Note: the PDK is modified. The flow below ran on IHP SG13G2 with a modified .lib file, in which the cells' delays, pin capacitances and power were randomly rescaled. The results are therefore not those of the original IHP SG13G2. The other PDK files (.lef, .gds, wire RC) are unchanged.

### config.mk
export PLATFORM = ihp-sg13g2
export DESIGN_NAME = rr_req_client_bank
export DESIGN_NICKNAME = d
export VERILOG_FILES = /design/src/rtl/rr_pkg.sv /design/src/rtl/rr_client_ctrl.sv /design/src/rtl/rr_req_client_bank.sv
export SDC_FILE = /design/constraint.sdc
export NUM_CORES = 1
export LEC_CHECK = 0
export ABC_AREA = 0
export BUFFER_PORTS_ARGS = -buffer_cell sg13g2_buf_4
export CAP_MARGIN = 20
export CORE_ASPECT_RATIO = 1.5
export CORE_MARGIN = 25
export CORE_UTILIZATION = 62
export CTS_BUF_LIST = sg13g2_buf_4
export CTS_CLUSTER_DIAMETER = 100
export DETAILED_ROUTE_END_ITERATION = 10
export LIB_FILES = /design/modified/sg13g2_stdcell_typ_1p20V_25C.lib
export PLACE_DENSITY = 0.95
export RECOVER_POWER = 50
export SYNTH_ARGS = -nofsm -noshare
export SYNTH_HDL_FRONTEND = slang
export SYNTH_SLANG_ARGS = --single-unit
### constraint.sdc
create_clock -name clk -period 3.2 [get_ports clk]
set_input_delay 0.32 -clock clk [delete_from_list [all_inputs] [get_ports clk]]
set_output_delay 0.32 -clock clk [all_outputs]
set_load 0.1 [all_outputs]
### src/rtl/rr_pkg.sv
// Shared types and helpers for the round-robin requester client bank.
package rr_pkg;

  // Per-client controller state.
  typedef enum logic [1:0] {
    IDLE = 2'b00,
    REQ  = 2'b01,
    OWN  = 2'b10
  } client_st_e;

  localparam int unsigned NUM_REQ_DEF = 4;
  localparam int unsigned CNT_W_DEF   = 3;

  // True when at most one bit of v is set.
  function automatic logic onehot0(input logic [31:0] v);
    return (v & (v - 32'd1)) == 32'd0;
  endfunction

endpackage

### src/rtl/rr_client_ctrl.sv
// Single requester client: pending counter, request/ownership FSM,
// burst down-counter and sticky overflow flag.
//
// state | meaning
// IDLE  | nothing pending, req low
// REQ   | at least one transaction pending, req held until granted
// OWN   | owns the shared resource; burst counter runs down to 0
module rr_client_ctrl
  import rr_pkg::*;
#(
  parameter int CntW     = 3,
  parameter int BurstLen = 2
) (
  input  logic            clk,
  input  logic            rst,
  input  logic            post,
  input  logic            grant,
  output logic            req,
  output logic            own,
  output logic            done,
  output logic [CntW-1:0] pend_cnt,
  output logic            full,
  output logic            ovf
);

  localparam logic [CntW-1:0] CntMax    = '1;
  localparam logic [3:0]      BurstLoad = 4'(BurstLen - 1);

  client_st_e      state_q, state_d;
  logic [3:0]      burst_q, burst_d;
  logic [CntW-1:0] pend_d;
  logic            ovf_d;
  logic            accept;
  logic            inc;

  assign req  = (state_q == REQ);
  assign own  = (state_q == OWN);
  assign done = (state_q == OWN) && (burst_q == 4'd0);
  assign full = (pend_cnt == CntMax);

  // Pending count and overflow: a post that coincides with an accept cancels
  // out even when full; a lone post while full is dropped and flagged.
  always_comb begin
    accept = (state_q == REQ) && grant;
    inc    = post && (!full || accept);
    pend_d = pend_cnt;
    ovf_d  = ovf;
    if (inc && !accept) begin
      pend_d = pend_cnt + CntW'(1);
    end else if (accept && !inc) begin
      pend_d = pend_cnt - CntW'(1);
    end
    if (post && full && !accept) begin
      ovf_d = 1'b1;
    end
  end

  // Next-state and burst counter; the exit from OWN looks at the post-update
  // count so a post landing on the done cycle keeps the client requesting.
  always_comb begin
    state_d = state_q;
    burst_d = burst_q;
    case (state_q)
      IDLE: begin
        if (pend_cnt != '0) state_d = REQ;
      end
      REQ: begin
        if (grant) begin
          state_d = OWN;
          burst_d = BurstLoad;
        end
      end
      OWN: begin
        if (burst_q == 4'd0) begin
          state_d = (pend_d != '0) ? REQ : IDLE;
        end else begin
          burst_d = burst_q - 4'd1;
        end
      end
      default: state_d = IDLE;
    endcase
  end

  // State, counters and sticky flag registers.
  always_ff @(posedge clk or posedge rst) begin
    if (rst) begin
      state_q  <= IDLE;
      burst_q  <= 4'd0;
      pend_cnt <= '0;
      ovf      <= 1'b0;
    end else begin
      state_q  <= state_d;
      burst_q  <= burst_d;
      pend_cnt <= pend_d;
      ovf      <= ovf_d;
    end
  end

endmodule

### src/rtl/rr_req_client_bank.sv
// Bank of requester clients feeding a round-robin arbiter, with a sticky
// checker for illegal grant/ownership patterns.
module rr_req_client_bank
  import rr_pkg::*;
#(
  parameter int NumReq   = NUM_REQ_DEF,
  parameter int CntW     = CNT_W_DEF,
  parameter int BurstLen = 2
) (
  input  logic                   clk,
  input  logic                   rst,
  input  logic [NumReq-1:0]      post,
  input  logic [NumReq-1:0]      grant,
  output logic [NumReq-1:0]      req,
  output logic [NumReq-1:0]      own,
  output logic [NumReq-1:0]      done,
  output logic [NumReq*CntW-1:0] pend_cnt,
  output logic [NumReq-1:0]      full,
  output logic [NumReq-1:0]      ovf,
  output logic                   err
);

  logic viol;

  for (genvar g = 0; g < NumReq; g++) begin : g_client
    rr_client_ctrl #(
      .CntW     (CntW),
      .BurstLen (BurstLen)
    ) u_client (
      .clk      (clk),
      .rst      (rst),
      .post     (post[g]),
      .grant    (grant[g]),
      .req      (req[g]),
      .own      (own[g]),
      .done     (done[g]),
      .pend_cnt (pend_cnt[g*CntW +: CntW]),
      .full     (full[g]),
      .ovf      (ovf[g])
    );
  end

  // Violation: multi-hot grant, grant to a non-requester, or shared ownership.
  always_comb begin
    viol = !onehot0(32'(grant)) || (|(grant & ~req)) || !onehot0(32'(own));
  end

  // Sticky error flag, cleared only by reset.
  always_ff @(posedge clk or posedge rst) begin
    if (rst) begin
      err <= 1'b0;
    end else begin
      err <= err | viol;
    end
  end

endmodule

### ihp-sg13g2_excerpts/config.mk
# Some lines of ihp-sg13g2/config.mk
# A value set with ?= is a default, which the design's own settings replace.
export DONT_USE_CELLS += \
sg13g2_lgcp_1 \
sg13g2_sighold \
sg13g2_slgcp_1 \
sg13g2_dfrbp_2
export IO_PLACER_V ?= Metal2
export IO_PLACER_H ?= Metal3
export MIN_ROUTING_LAYER    ?= Metal2
export MAX_ROUTING_LAYER    ?= Metal5
### ihp-sg13g2_excerpts/tech.lef
# Some lines of ihp-sg13g2/lef/sg13g2_tech.lef
LAYER Metal2
  TYPE ROUTING ;
  DIRECTION VERTICAL ;
  PITCH 0.48 ;
  WIDTH 0.20 ;
END Metal2
LAYER Metal3
  TYPE ROUTING ;
  DIRECTION HORIZONTAL ;
  PITCH 0.42 ;
  WIDTH 0.20 ;
END Metal3
LAYER Metal4
  TYPE ROUTING ;
  DIRECTION VERTICAL ;
  PITCH 0.48 ;
  WIDTH 0.20 ;
END Metal4
LAYER Metal5
  TYPE ROUTING ;
  DIRECTION HORIZONTAL ;
  PITCH 0.42 ;
  WIDTH 0.20 ;
END Metal5
# Some lines of ihp-sg13g2/lef/sg13g2_stdcell.lef
SITE CoreSite
  CLASS CORE ;
  SIZE 0.48 BY 3.78 ;
END CoreSite
### ihp-sg13g2_excerpts/setRC.tcl
# Some lines of ihp-sg13g2/setRC.tcl
# Resistance in kohm and capacitance in pF, per um of wire. Final timing uses extracted values instead.
set_layer_rc -layer Metal2 -resistance 2.53519E-03 -capacitance 1.69121E-04
set_layer_rc -layer Metal3 -resistance 1.54329E-03 -capacitance 1.82832E-04
set_layer_rc -layer Metal4 -resistance 6.31424E-04 -capacitance 1.66454E-04
set_layer_rc -layer Metal5 -resistance 6.84051E-04 -capacitance 8.57431E-05
set_wire_rc -signal -resistance 2.07259E-03 -capacitance 1.73072E-04
set_wire_rc -clock -resistance 2.48603E-03 -capacitance 1.44812E-04
### ihp-sg13g2_excerpts/modified/cells.lib
/* modified .lib (not the original values) */
/* An excerpt, not the whole library; the values are the modified ones that the flow read. Cells:
   for some kinds of gate, the type with the most total area after synthesis of run 1. It also
   covers part of the worst setup path after synthesis of run 1. Delay tables are given for some
   arcs of that path, cut to the rows and columns near its slews and loads. The other tables are
   samples, cut to their first index points. Everything else is left out. */
/* /design/modified/sg13g2_stdcell_typ_1p20V_25C.lib (modified) */
library (sg13g2_stdcell_typ_1p20V_25C) {
  delay_model : table_lookup;
  capacitive_load_unit (1,pf);
  leakage_power_unit : "1pW";
  time_unit : "1ns";
  voltage_unit : "1V";
  input_threshold_pct_fall : 50;
  input_threshold_pct_rise : 50;
  nom_voltage : 1.2;
  output_threshold_pct_fall : 50;
  output_threshold_pct_rise : 50;
  slew_lower_threshold_pct_fall : 20;
  slew_lower_threshold_pct_rise : 20;
  slew_upper_threshold_pct_fall : 80;
  slew_upper_threshold_pct_rise : 80;
  power_lut_template (POWER_7x7ds1) {
    variable_1 : input_transition_time;
    variable_2 : total_output_net_capacitance;
  }
  lu_table_template (TIMING_DELAY_7x7ds1) {
    variable_1 : input_net_transition;
    variable_2 : total_output_net_capacitance;
  }
  power_lut_template (passive_POWER_7x1ds1) {
    variable_1 : input_transition_time;
  }
  cell (sg13g2_a21oi_1) {
    area : 9.072;
    cell_leakage_power : 112.187;
    pin (Y) {
      direction : "output";
      function : "!((A1*A2)+B1)";
      max_capacitance : 0.3;
      timing () {
        related_pin : "A1";
        timing_sense : negative_unate;
        timing_type : combinational;
        cell_rise (TIMING_DELAY_7x7ds1) {
          index_1 ("0.0186, 0.0966, 0.174");
          index_2 ("0.001, 0.0234");
          values ( \
            "0.0525394, 0.200147", \
            "0.0813655, 0.236501", \
            "0.097145, 0.267066" \
          );
        }
      }
      internal_power () {
        related_pin : "B1";
        rise_power (POWER_7x7ds1) {
          index_1 ("0.0186, 0.0966");
          index_2 ("0.001, 0.0234");
          values ( \
            "0.00169768, 0.0020364", \
            "0.00165268, 0.00184801" \
          );
        }
      }
    }
    pin (A1) {
      direction : "input";
      capacitance : 0.00316462;
    }
    pin (A2) {
      direction : "input";
      capacitance : 0.00320196;
    }
    pin (B1) {
      direction : "input";
      capacitance : 0.0030222;
    }
  }
  cell (sg13g2_and2_1) {
    area : 9.072;
    cell_leakage_power : 140.362;
    pin (X) {
      direction : "output";
      function : "(A*B)";
      max_capacitance : 0.3;
    }
    pin (A) {
      direction : "input";
      capacitance : 0.00330533;
    }
    pin (B) {
      direction : "input";
      capacitance : 0.00329696;
    }
  }
  cell (sg13g2_and3_1) {
    area : 12.7008;
    pin (X) {
      direction : "output";
      function : "(A*B*C)";
      max_capacitance : 0.3;
      timing () {
        related_pin : "A";
        timing_sense : positive_unate;
        timing_type : combinational;
        cell_rise (TIMING_DELAY_7x7ds1) {
          index_1 ("0.0966, 0.174");
          index_2 ("0.001, 0.0234, 0.039");
          values ( \
            "0.172814, 0.280902, 0.343738", \
            "0.205686, 0.315953, 0.37882" \
          );
        }
      }
    }
    pin (A) {
      direction : "input";
      capacitance : 0.00329644;
    }
    pin (B) {
      direction : "input";
      capacitance : 0.00326873;
    }
    pin (C) {
      direction : "input";
      capacitance : 0.00327922;
    }
  }
  cell (sg13g2_buf_1) {
    area : 7.2576;
    cell_leakage_power : 102.595;
    pin (X) {
      direction : "output";
      function : "A";
      max_capacitance : 0.3;
      timing () {
        related_pin : "A";
        timing_sense : positive_unate;
        timing_type : combinational;
        cell_rise (TIMING_DELAY_7x7ds1) {
          index_1 ("0.0186, 0.0966, 0.174, 0.3294, 0.6408, 1.263");
          index_2 ("0.001, 0.0234, 0.039, 0.0648, 0.108");
          values ( \
            "0.055665, 0.129153, 0.177958, 0.258517, 0.393085", \
            "0.0929312, 0.167135, 0.21602, 0.296453, 0.431227", \
            "0.116243, 0.191272, 0.240064, 0.320632, 0.455226", \
            "0.148857, 0.227028, 0.275728, 0.355933, 0.490368", \
            "0.192703, 0.278889, 0.327171, 0.407273, 0.54121", \
            "0.251732, 0.352993, 0.401187, 0.48065, 0.614768" \
          );
        }
      }
    }
    pin (A) {
      direction : "input";
      capacitance : 0.00228602;
    }
  }
  cell (sg13g2_dfrbpq_1) {
    area : 48.9888;
    cell_leakage_power : 643.25;
    pin (Q) {
      direction : "output";
      function : "IQ";
      max_capacitance : 0.3;
      timing () {
        related_pin : "CLK";
        timing_sense : non_unate;
        timing_type : rising_edge;
        cell_rise (TIMING_DELAY_7x7ds1) {
          index_1 ("0.0186, 0.0966");
          index_2 ("0.0648, 0.108");
          values ( \
            "0.360314, 0.488224", \
            "0.400871, 0.528866" \
          );
        }
      }
    }
    pin (CLK) {
      direction : "input";
      capacitance : 0.00274198;
      internal_power () {
        rise_power (passive_POWER_7x1ds1) {
          index_1 ("0.0186, 0.0966");
          values ( \
            "0.0109363, 0.0105539" \
          );
        }
      }
    }
    pin (D) {
      direction : "input";
      capacitance : 0.00140542;
    }
    pin (RESET_B) {
      direction : "input";
      capacitance : 0.00503579;
    }
    ff (IQ,IQN) {
      clear : "RESET_B'";
      clocked_on : "CLK";
      next_state : "D";
    }
  }
  cell (sg13g2_inv_1) {
    area : 5.4432;
    cell_leakage_power : 85.0543;
    pin (Y) {
      direction : "output";
      function : "!(A)";
      max_capacitance : 0.3;
      timing () {
        related_pin : "A";
        timing_sense : negative_unate;
        timing_type : combinational;
        cell_rise (TIMING_DELAY_7x7ds1) {
          index_1 ("0.0186, 0.0966, 0.174");
          index_2 ("0.001, 0.0234, 0.039");
          values ( \
            "0.0300245, 0.123949, 0.18708", \
            "0.0581568, 0.185973, 0.251619", \
            "0.0722106, 0.235104, 0.308406" \
          );
        }
      }
    }
    pin (A) {
      direction : "input";
      capacitance : 0.00358431;
    }
  }
  cell (sg13g2_mux2_1) {
    area : 18.144;
    cell_leakage_power : 224.168;
    pin (X) {
      direction : "output";
      function : "(!S*A0)+(S*A1)";
      max_capacitance : 0.3;
      timing () {
        related_pin : "A0";
        timing_sense : positive_unate;
        timing_type : combinational;
        cell_rise (TIMING_DELAY_7x7ds1) {
          index_1 ("0.0186, 0.0966, 0.174");
          index_2 ("0.001, 0.0234, 0.039");
          values ( \
            "0.115866, 0.219437, 0.284538", \
            "0.16795, 0.272008, 0.337251", \
            "0.203392, 0.308761, 0.374213" \
          );
        }
      }
    }
    pin (A0) {
      direction : "input";
      capacitance : 0.00372594;
    }
    pin (A1) {
      direction : "input";
      capacitance : 0.00386538;
    }
    pin (S) {
      direction : "input";
      capacitance : 0.00676742;
    }
  }
  cell (sg13g2_nand2b_2) {
    area : 14.5152;
    cell_leakage_power : 222.485;
    pin (Y) {
      direction : "output";
      function : "!(!A_N*B)";
      max_capacitance : 0.6;
      timing () {
        related_pin : "A_N";
        timing_sense : positive_unate;
        timing_type : combinational;
        cell_rise (TIMING_DELAY_7x7ds1) {
          index_1 ("0.0186, 0.0966");
          index_2 ("0.001, 0.0468");
          values ( \
            "0.126974, 0.25475", \
            "0.200677, 0.329629" \
          );
        }
      }
    }
    pin (A_N) {
      direction : "input";
      capacitance : 0.00230966;
    }
    pin (B) {
      direction : "input";
      capacitance : 0.00589644;
    }
  }
  cell (sg13g2_nor2_1) {
    area : 7.2576;
    cell_leakage_power : 82.9235;
    pin (Y) {
      direction : "output";
      function : "!(A+B)";
      max_capacitance : 0.3;
      timing () {
        related_pin : "A";
        timing_sense : negative_unate;
        timing_type : combinational;
        cell_rise (TIMING_DELAY_7x7ds1) {
          index_1 ("0.0186, 0.0966");
          index_2 ("0.001, 0.0234, 0.039");
          values ( \
            "0.0532738, 0.219605, 0.333624", \
            "0.0833255, 0.259131, 0.373534" \
          );
        }
      }
    }
    pin (A) {
      direction : "input";
      capacitance : 0.00301027;
    }
    pin (B) {
      direction : "input";
      capacitance : 0.00288987;
    }
  }
  cell (sg13g2_o21ai_1) {
    area : 9.072;
    cell_leakage_power : 102.578;
    pin (Y) {
      direction : "output";
      function : "!((A1+A2)*B1)";
      max_capacitance : 0.3;
      timing () {
        related_pin : "A1";
        timing_sense : negative_unate;
        timing_type : combinational;
        cell_rise (TIMING_DELAY_7x7ds1) {
          index_1 ("0.0186, 0.0966");
          index_2 ("0.001, 0.0234");
          values ( \
            "0.115636, 0.386875", \
            "0.164953, 0.442935" \
          );
        }
      }
      internal_power () {
        related_pin : "B1";
        rise_power (POWER_7x7ds1) {
          index_1 ("0.0186, 0.0966, 0.174");
          index_2 ("0.001, 0.0234, 0.039");
          values ( \
            "0.00136365, 0.00177718, 0.00177104", \
            "0.00124016, 0.00158713, 0.0016185", \
            "0.00135955, 0.00147065, 0.00158044" \
          );
        }
      }
    }
    pin (A1) {
      direction : "input";
      capacitance : 0.00380985;
    }
    pin (A2) {
      direction : "input";
      capacitance : 0.00377488;
    }
    pin (B1) {
      direction : "input";
      capacitance : 0.00362688;
    }
  }
  cell (sg13g2_or3_1) {
    area : 12.7008;
    cell_leakage_power : 124.361;
    pin (X) {
      direction : "output";
      function : "(A+B+C)";
      max_capacitance : 0.3;
      timing () {
        related_pin : "A";
        timing_sense : positive_unate;
        timing_type : combinational;
        cell_rise (TIMING_DELAY_7x7ds1) {
          index_1 ("0.0186, 0.0966");
          index_2 ("0.001, 0.0234");
          values ( \
            "0.0697209, 0.142773", \
            "0.113877, 0.187355" \
          );
        }
      }
    }
    pin (A) {
      direction : "input";
      capacitance : 0.00280177;
    }
    pin (B) {
      direction : "input";
      capacitance : 0.00272984;
    }
    pin (C) {
      direction : "input";
      capacitance : 0.00259533;
    }
  }
  cell (sg13g2_xnor2_1) {
    area : 14.5152;
    cell_leakage_power : 181.133;
    pin (Y) {
      direction : "output";
      function : "!(A^B)";
      max_capacitance : 0.3;
      timing () {
        related_pin : "A";
        timing_sense : non_unate;
        timing_type : combinational;
        cell_rise (TIMING_DELAY_7x7ds1) {
          index_1 ("0.0186, 0.0966");
          index_2 ("0.001, 0.0234");
          values ( \
            "0.0805062, 0.275894", \
            "0.121268, 0.323503" \
          );
        }
      }
    }
    pin (A) {
      direction : "input";
      capacitance : 0.00579044;
    }
    pin (B) {
      direction : "input";
      capacitance : 0.00524096;
    }
  }
}
# results with the modified .lib
======== Use of the excerpt's cells after synthesis of run 1 ========
cells by type
  library cell      number  area (um^2)
  dfrbpq_1          41      2,008.5
  o21ai_1           41      372.0
  a21oi_1           23      208.7
  buf_1             23      166.9
  nor2_1            17      123.4
  or3_1             8       101.6
  nand2b_2          6       87.1
  inv_1             15      81.6
  and2_1            8       72.6
  and3_1            5       63.5
  mux2_1            2       36.3
  xnor2_1           1       14.5
  other types (17)  89      908.9
  all cells         279     4,245.5

======== Cell delays on the worst setup path before layout of run 1 ========
OpenSTA, ideal clock, no wires.
start of the path
  path kind ............................... register -> output
  clock arrival at the launching flip-flop .. 0.0000 ns
arc by arc
  library cell  arc       transitions   input transition (ns)  output load (pF)  cell delay (ns)  arrival at the output (ns)
  dfrbpq_1      CLK -> Q  rise -> rise  0.0000                 0.1023            0.4617           0.4617
  buf_1         A -> X    rise -> rise  0.4488                 0.0347            0.2820           0.7437
  and3_1        A -> X    rise -> rise  0.1700                 0.0079            0.2381           0.9818
  buf_1         A -> X    rise -> rise  0.0888                 0.1000            0.4025           1.3843
end of the path
  data arrival time ....................... 1.3843 ns
  data required time ...................... 2.8800 ns
  path slack .............................. 1.4957 ns

# results with the modified .lib
==> impl_metrics.py, run 1 <==
metrics = {
    "sta": {
        "fin_crit_sh_pct": 56.2,
        "rsz0062_at_grt": "no",
        "finalClockSkew_ps": 6.45,
        "worstMarginPinSlew_ps": 598,
        "fmax_mhz": 556,
        "drv_fanout": 0,
        "tns_ps": 0,
        "hold_viol": 0,
        "fin_hold_ws_ps": 253,
        "min_period_ps": 1800,
        "slew_headroom_pct": 76.2,
        "setup_violations": 0,
        "slew_viol_final": 0,
    },
    "final_layout": {
        "syn_to_final_growth_pct": 11.1,
        "utilization_pct": 71.9,
        "finish.net_count": 324,
        "multi_input_comb_area_um2": 1850,
        "antennaDiodeCount": 0,
        "fill_cells": 311,
        "seqCellArea_um2": 2010,
        "drive_gt1_share_pct": 14.7,
    },
    "setup_path": {
        "cp-start-kind": "flop",
        "regToRegSetupSlack_ps": 1410,
        "r2r-start": "g_client[0].u_client.state_q[1]$_DFFE_PP0P_",
        "path_class": "flop to output port",
        "worstPathRequired_ps": 2880,
        "rr_worst_depth": 5,
        "r2r-end": "g_client[0].u_client.pend_cnt[0]$_DFF_PP0_",
        "end_kind": "output port",
        "crit_fanout": 6,
        "cp.arrival_ps": 1480,
    },
    "placement": {
        "dp_hpwl_um": 5960,
        "port_buffers": 42,
        "routabilityCongestion": 0.505,
    },
    "power_and_ir_drop": {
        "power_density_nw_per_um2": 467,
        "pwr-share-comb_pct": 46.9,
        "seqPwrFrac_pct": 42.5,
        "p_sw_share_pct": 43.6,
        "p_clk_share_pct": 10.5,
        "peakVddDrop_mv": 3.06,
        "p_int_uw": 1240,
        "p_switching_uw": 960,
        "leakagePower_uw": 0.147,
    },
    "clock_network": {
        "clk_pin_slew_worst_paths_ps": 50,
        "clockBufferDepth": 2,
        "cts_setup_buffers": 0,
        "insertion_delay_ps": 250,
        "clock_sinks": 41,
        "hold_buffers": 0,
        "cts-htree-levels": 3,
        "cts-root-buf": "buf_4",
        "cts_tree": "done",
        "ctsResizeCount": 0,
        "numCtsBuffers": 9,
    },
    "grt": {
        "grt_max_degree": 9,
        "grt_pass1_wl_um": 12200,
        "first_global_vias": 1969,
        "grt_usage_pct": 5.91,
        "overflow": 0,
        "antenna_found_initial": 0,
    },
    "logic_synthesis": {
        "synthCells": 279,
        "ys_seq_area_share_pct": 47.3,
        "netlist_area_um2": 4250,
        "syn_area_per_cell_um2": 15.2,
        "synth.ff_latch_count": 41,
        "syn_nets": 289,
        "yosysWarnings": 1,
        "yosysUniqueCellTypes": 29,
        "ys.flop_type": "dfrbpq_1",
    },
    "route": {
        "avgRoutedWirePerCell_um": 23.3,
        "vias": 2028,
        "dr.pass1.iters": 4,
        "via_per_inst": 6.36,
        "drc": 0,
        "totalWireLength_um": 7430,
        "dr.first_iter.drc_count": 156,
        "detail-route-antenna-nets": 0,
    },
    "floorplan": {
        "dieArea_um2": 17800,
        "core_um2": 6560,
        "io_pins": 43,
        "start_util_pct": 64.7,
        "die_w_um": 118,
        "nWellTaps": 0,
        "die_y_um": 151,
        "row_count": 26,
    },
    "flow_run": {
        "max_cap_viol_count": 0,
    },
    "status": {
        "outcome": "completed",
    },
    "worst_hold_path": {
        "holdPathEnd": "g_client[1].u_client.pend_cnt[0]$_DFF_PP0_",
        "holdCritPathClass": "primary input to flop",
        "hold_depth": 2,
        "hp-start": "post[1]",
    },
}
-- area by class of cell --
cell class                      count  area share [%]
Sequential cell                    41            42.6
Clock inverter                      7           0.808
Clock buffer                        9            2.77
Inverter                           19            2.35
Timing Repair Buffer               54            12.3
Multi-Input combinational cell    189            39.2
-- power by group through the flow --
stage,clock (uW),combinational (uW),sequential [uW]
2_1_floorplan,0,707,1080
3_3_place_gp,0,1040,940
3_5_place_dp,0,1060,948
4_1_cts,238,1070,939
5_1_grt,258,1100,954
6_report,232,1030,936
-- Yosys cell counts (all sizes together) (2+ instances only) --
| cell type | n | area (um^2) |
|---|---|---|
| a21o | 8 | 102 |
| inv | 19 | 111 |
| or4 | 2 | 29.0 |
| a22oi | 4 | 43.4 |
| buf | 30 | 269 |
| and3 | 5 | 63.5 |
| o21ai | 41 | 372 |
| and2 | 8 | 72.6 |
| or3 | 8 | 102 |
| dfrbpq | 41 | 2010 |
| mux2 | 2 | 36.3 |
| nor2b | 12 | 112 |
| nand2 | 11 | 87.1 |
| nand2b | 13 | 151 |
| nand3b | 6 | 76.2 |
| nor2 | 19 | 145 |
| or2 | 5 | 45.4 |
| a21oi | 23 | 209 |
| nand3 | 8 | 72.6 |
| nor3 | 11 | 99.8 |
-- per-stage QoR --
step	cell area, um^2	total power, uW	setup slack (ps)	std cells
3_3_place_gp	4670	1980	1430	303
6_report	4720	2200	1400	319
2_1_floorplan	4250	1780	1500	279
4_1_cts	4840	2250	1400	319
3_5_place_dp	4670	2010	1370	303
5_1_grt	4720	2310	1200	319
-- worst max-delay path by stage --
stage	from	to	slack, ps	cells after the start
6_report	g_client[3].u_client.burst_q[0]$_DFFE_PP0P_	done[3]	1400	4
5_1_grt	g_client[3].u_client.burst_q[0]$_DFFE_PP0P_	done[3]	1200	4
2_1_floorplan	g_client[1].u_client.pend_cnt[0]$_DFF_PP0_	full[1]	1500	3
4_1_cts	g_client[3].u_client.burst_q[0]$_DFFE_PP0P_	done[3]	1400	4
3_5_place_dp	grant[0]	g_client[0].u_client.pend_cnt[0]$_DFF_PP0_	1370	6
3_3_place_gp	grant[0]	g_client[0].u_client.pend_cnt[0]$_DFF_PP0_	1430	6
-- metal layers --
| metal | GRT usage (%) | wire [um] | up-vias |
|---|---|---|---|
| Metal5 | 0 | 12 | - |
| Metal4 | 0 | 206 | 2 |
| Metal3 | 8.39 | 3060 | 46 |
| Metal2 | 16.1 | 4150 | 935 |
| Metal1 | - | - | 1045 |
-- worst max-delay path: stages (launching register included) --
cell	delay (ps)
dfrbpq_1	250
nor3_1	330
nand2b_1	270
nor2_1	150
buf_4	230
-- flip-flops by register name (all words and copies together), names as in the netlist --
signal	flops
g_client.u_client.burst_q	16
g_client.u_client.pend_cnt	12
g_client.u_client.state_q	8
g_client.u_client.ovf	4
err	1
-- cell usage in the layout, fill, tap and decap left out, types with 9 or more instances in the layout --
cell type  Yosys  routed
nand2b_1       7       9
nor3_1        11      11
nand2_1        9       9
nor2_1        17      17
buf_4          7      34
nor2b_1       11      11
inv_1         15      22
dfrbpq_1      41      41
o21ai_1       41      41
buf_1         23      28
a21oi_1       23      23
-- cell families after synthesis --
family,Yosys count,synth area share [%]
muxes,2,0.855
buffers and inverters,49,8.93
AOI/OAI and AO/OA,77,17.4
xor gates and xnor gates,1,0.342
DFF,41,47.3
and+or+nand+nor,109,25.1
(Power assumes the default switching activity.)
==> run 2, diff against run 1 <==
- CORE_UTILIZATION: 62 -> 58
- PLACE_DENSITY: 0.95 -> 0.93
- clock period: 3.2 -> 1.77 ns (I/O delays scaled with it)
# results with the modified .lib
==> impl_metrics.py, run 2 (same netlist as run 1, synthesis figures left out) <==
metrics = {
    "clock_network": {
        "cts-root-buf": "buf_4",
        "clock_sinks": 41,
        "clk_pin_slew_worst_paths_ps": 50,
        "numCtsBuffers": 9,
        "cts_tree": "done",
        "insertion_delay_ps": 250,
        "cts_setup_buffers": 0,
        "cts-htree-levels": 3,
        "clockBufferDepth": 2,
    },
    "flow_run": {
        "max_cap_viol_count": 0,
    },
    "grt": {
        "first_global_vias": 1922,
        "grt_max_degree": 9,
        "antenna_found_initial": 0,
        "grt_pass1_wl_um": 11700,
        "grt_usage_pct": 5.61,
        "overflow": 0,
    },
    "sta": {
        "finalClockSkew_ps": 4.03,
        "slew_viol_final": 0,
        "fin_crit_sh_pct": 91.6,
        "worstMarginPinSlew_ps": 484,
        "fmax_mhz": 617,
        "tns_ps": 0,
        "setup_violations": 0,
        "rsz0062_at_grt": "no",
        "min_period_ps": 1620,
        "hold_viol": 0,
        "drv_fanout": 0,
        "fin_hold_ws_ps": 254,
        "slew_headroom_pct": 80.7,
    },
    "final_layout": {
        "seqCellArea_um2": 2010,
        "largest_reg_flops": 16,
        "fill_cells": 335,
        "drive_gt1_share_pct": 15.8,
        "syn_to_final_growth_pct": 12.4,
        "multi_input_comb_area_um2": 1870,
        "antennaDiodeCount": 0,
        "layout_top_registers": "g_client.u_client.burst_q (16), g_client.u_client.pend_cnt (12), g_client.u_client.state_q (8)",
        "finish.net_count": 328,
        "largest_register": "g_client.u_client.burst_q",
        "final_cell_mix": "o21ai_1, dfrbpq_1, buf_4",
    },
    "status": {
        "outcome": "completed",
    },
    "floorplan": {
        "row_count": 27,
        "die_y_um": 155,
        "core_um2": 7050,
        "nWellTaps": 0,
        "io_pins": 43,
        "start_util_pct": 60.2,
        "dieArea_um2": 18600,
        "die_w_um": 120,
    },
    "power_and_ir_drop": {
        "peakVddDrop_mv": 5.16,
        "power_density_nw_per_um2": 835,
        "leakagePower_uw": 0.177,
    },
    "route": {
        "avgRoutedWirePerCell_um": 22.5,
        "via_per_inst": 6.08,
        "dr.first_iter.drc_count": 186,
        "dr.pass1.iters": 4,
        "drc": 0,
        "vias": 1964,
        "detail-route-antenna-nets": 0,
        "totalWireLength_um": 7270,
    },
    "placement": {
        "dp_hpwl_um": 5830,
        "routabilityCongestion": 0.513,
        "port_buffers": 42,
    },
    "setup_path": {
        "cp-start-kind": "flop",
        "cp.arrival_ps": 1440,
        "worstPathRequired_ps": 1590,
        "crit_fanout": 5,
        "end_kind": "output port",
        "path_class": "flop to output port",
    },
    "worst_hold_path": {
        "holdCritPathClass": "primary input to flop",
    },
}
run 2: changes by cell type in the layout (fill, tap and decap cells not counted), sizes merged:
cell / delta
buf: +4
run 2: layout make-up:
type | instances | share of cell area [%]
Sequential cell | 41 | 42.1
Multi-Input combinational cell | 189 | 39.1
Timing Repair Buffer | 58 | 12.9
Clock buffer | 9 | 2.74
Inverter | 19 | 2.32
Clock inverter | 7 | 0.799
run 2: report_power, final:
part           internal [uW]  switching (uW)  total [uW]
Sequential              1510             181        1700
Combinational            541            1340        1880
Clock                    205             206         412
Total                   2260            1720        3980
run 2: metal layers:
layer | track usage, % | routed length, um
Metal2 | 14.8 | 4100
Metal3 | 8.30 | 3000
Metal4 | 0 | 169
Metal5 | 0 | 0
run 2: timing repair:
item,in CTS,in global routing
setup endpoints to repair,0,1
hold buffers,0,0
gates resized for setup,0,1
run 2: worst paths after layout:
kind	from	to	slack [ps]	cells after the start
worst max-delay path	g_client[2].u_client.burst_q[0]$_DFFE_PP0P_	done[2]	150	4
worst min-delay path	post[0]	g_client[0].u_client.pend_cnt[2]$_DFF_PP0_	250	4
worst max register to register	g_client[3].u_client.state_q[1]$_DFFE_PP0P_	g_client[3].u_client.pend_cnt[2]$_DFF_PP0_	370	5
worst min register to register	g_client[2].u_client.ovf$_DFFE_PP0P_	g_client[2].u_client.ovf$_DFFE_PP0P_	320	1
max in group asynchronous	rst	g_client[0].u_client.burst_q[2]$_DFFE_PP0P_	780	4
min in group asynchronous	rst	g_client[3].u_client.pend_cnt[0]$_DFF_PP0_	510	2
run 2: metrics by stage:
step	utilization, %	setup slack (ps)	instance area [um^2]	power (uW)	std cells
detailed placement	66.7	391	4700	3630	307
floorplan	-	209	4250	3230	279
CTS	69.1	113	4870	4050	323
global route	67.6	9.14	4770	4190	323
global placement	66.7	419	4700	3600	307
finish	67.6	149	4770	3980	323
run 2: critical path, cell delays in order, from the launching register on:
cell      delay, ps
dfrbpq_1        230
nor3_1          290
nand2b_1        310
nor2_1          140
buf_4           230
==> run 3, diff against run 2 <==
- PLACE_DENSITY: 0.93 -> 0.9
# results with the modified .lib
==> impl_metrics.py, run 3 (same netlist as run 1, synthesis figures left out) <==
metrics = {
    "clock_network": {
        "cts-root-buf": "buf_4",
        "numCtsBuffers": 9,
        "clockBufferDepth": 2,
        "clk_pin_slew_worst_paths_ps": 50,
        "cts_tree": "done",
        "hold_buffers": 0,
        "cts-htree-levels": 3,
        "clock_sinks": 41,
        "insertion_delay_ps": 260,
    },
    "final_layout": {
        "largest_reg_flops": 16,
        "seqCellArea_um2": 2010,
        "fin_cells": 326,
        "syn_to_final_growth_pct": 13.0,
        "finish.net_count": 331,
        "final_cell_mix": "o21ai_1, dfrbpq_1, buf_4",
        "utilization_pct": 68.0,
        "fill_cells": 361,
        "largest_register": "g_client.u_client.burst_q",
        "antennaDiodeCount": 0,
        "drive_gt1_share_pct": 16.0,
        "layout_top_registers": "g_client.u_client.burst_q (16), g_client.u_client.pend_cnt (12), g_client.u_client.state_q (8)",
        "multi_input_comb_area_um2": 1870,
    },
    "floorplan": {
        "start_util_pct": 60.2,
        "nWellTaps": 0,
        "row_count": 27,
        "die_y_um": 155,
        "core_um2": 7050,
        "die_w_um": 120,
        "io_pins": 43,
        "dieArea_um2": 18600,
    },
    "power_and_ir_drop": {
        "peakVddDrop_mv": 3.32,
        "power_density_nw_per_um2": 836,
        "leakagePower_uw": 0.168,
    },
    "route": {
        "dr.first_iter.drc_count": 154,
        "drc": 0,
        "totalWireLength_um": 7360,
        "vias": 1965,
        "detail-route-antenna-nets": 0,
        "dr.pass1.iters": 4,
        "via_per_inst": 6.03,
        "avgRoutedWirePerCell_um": 22.6,
    },
    "setup_path": {
        "r2r-start": "g_client[1].u_client.state_q[0]$_DFFE_PP0P_",
        "cp-start-kind": "flop",
        "cp.arrival_ps": 1410,
        "critical_path.startpoint": "g_client[2].u_client.burst_q[0]$_DFFE_PP0P_",
        "crit_fanout": 5,
        "path_class": "flop to output port",
        "end_kind": "output port",
        "worstPathRequired_ps": 1590,
    },
    "grt": {
        "antenna_found_initial": 0,
        "grt_max_degree": 9,
        "overflow": 0,
        "grt_usage_pct": 5.74,
        "grt_pass1_wl_um": 11900,
        "first_global_vias": 1930,
    },
    "sta": {
        "fin_crit_sh_pct": 89.5,
        "drv_fanout": 0,
        "setup_violations": 0,
        "finalClockSkew_ps": 4.11,
        "rsz0062_at_grt": "no",
        "tns_ps": 0,
        "slew_viol_final": 0,
        "worstMarginPinSlew_ps": 479,
        "fmax_mhz": 631,
        "hold_viol": 0,
        "slew_headroom_pct": 80.9,
        "min_period_ps": 1580,
        "final.setup.worst_slack_ps": 185,
    },
    "flow_run": {
        "max_cap_viol_count": 0,
    },
    "placement": {
        "dp.cells": 309,
        "port_buffers": 42,
        "dp_hpwl_um": 5890,
        "place_ws_ps": 314,
        "routabilityCongestion": 0.529,
    },
    "worst_hold_path": {
        "hp-start": "post[1]",
        "holdCritPathClass": "primary input to flop",
    },
    "status": {
        "outcome": "completed",
    },
}
run 3: where the power goes:
part,switching [uW],internal [uW]
logic,1340,553
registers,179,1510
clock network,216,205
total,1740,2270
run 3: what timing repair did:
| action | CTS | global route |
|---|---|---|
| setup buffers | 0 | 1 |
| resized for setup | 0 | 1 |
| setup endpoints to repair | 0 | 2 |
run 3: cell type report:
class	count	area share (%)
Clock buffer	9	2.72
Clock inverter	7	0.794
Inverter	19	2.31
Multi-Input combinational cell	189	38.9
Sequential cell	41	41.9
Timing Repair Buffer	61	13.5
run 3: through the flow:
stage / hold WS [ps] / power [uW] / instance area, um^2
6_report: 89.8 / 4010 / 4800
5_1_grt: 77.9 / 4200 / 4800
4_1_cts: 79.5 / 4060 / 4890
3_5_place_dp: 307 / 3640 / 4720
3_3_place_gp: 305 / 3610 / 4720
2_1_floorplan: 287 / 3230 / 4250
run 3: final timing paths:
path	to	slack, ps	cells after the start
max in group asynchronous	g_client[2].u_client.burst_q[3]$_DFFE_PP0P_	750	4
worst min register to register	g_client[2].u_client.ovf$_DFFE_PP0P_	310	1
worst max-delay path	done[2]	190	4
worst min-delay path	g_client[1].u_client.pend_cnt[0]$_DFF_PP0_	90	2
worst max register to register	g_client[1].u_client.pend_cnt[1]$_DFF_PP0_	270	6
min in group asynchronous	g_client[3].u_client.ovf$_DFFE_PP0P_	500	2
run 3: critical path, stage by stage, from the launching register on:
cell	delay, ps
dfrbpq_1	230
nor3_1	280
nand2b_1	280
nor2_1	140
buf_4	230
run 3: per-layer routing:
| metal | vias to the layer above | wire (um) | global-route usage, % | share of wire (%) |
|---|---|---|---|---|
| Metal5 | - | 0 | 0 | 0 |
| Metal4 | 0 | 44 | 0 | 0.60 |
| Metal3 | 20 | 3140 | 8.40 | 43 |
| Metal2 | 884 | 4180 | 15.3 | 57 |
| Metal1 | 1061 | - | - | - |
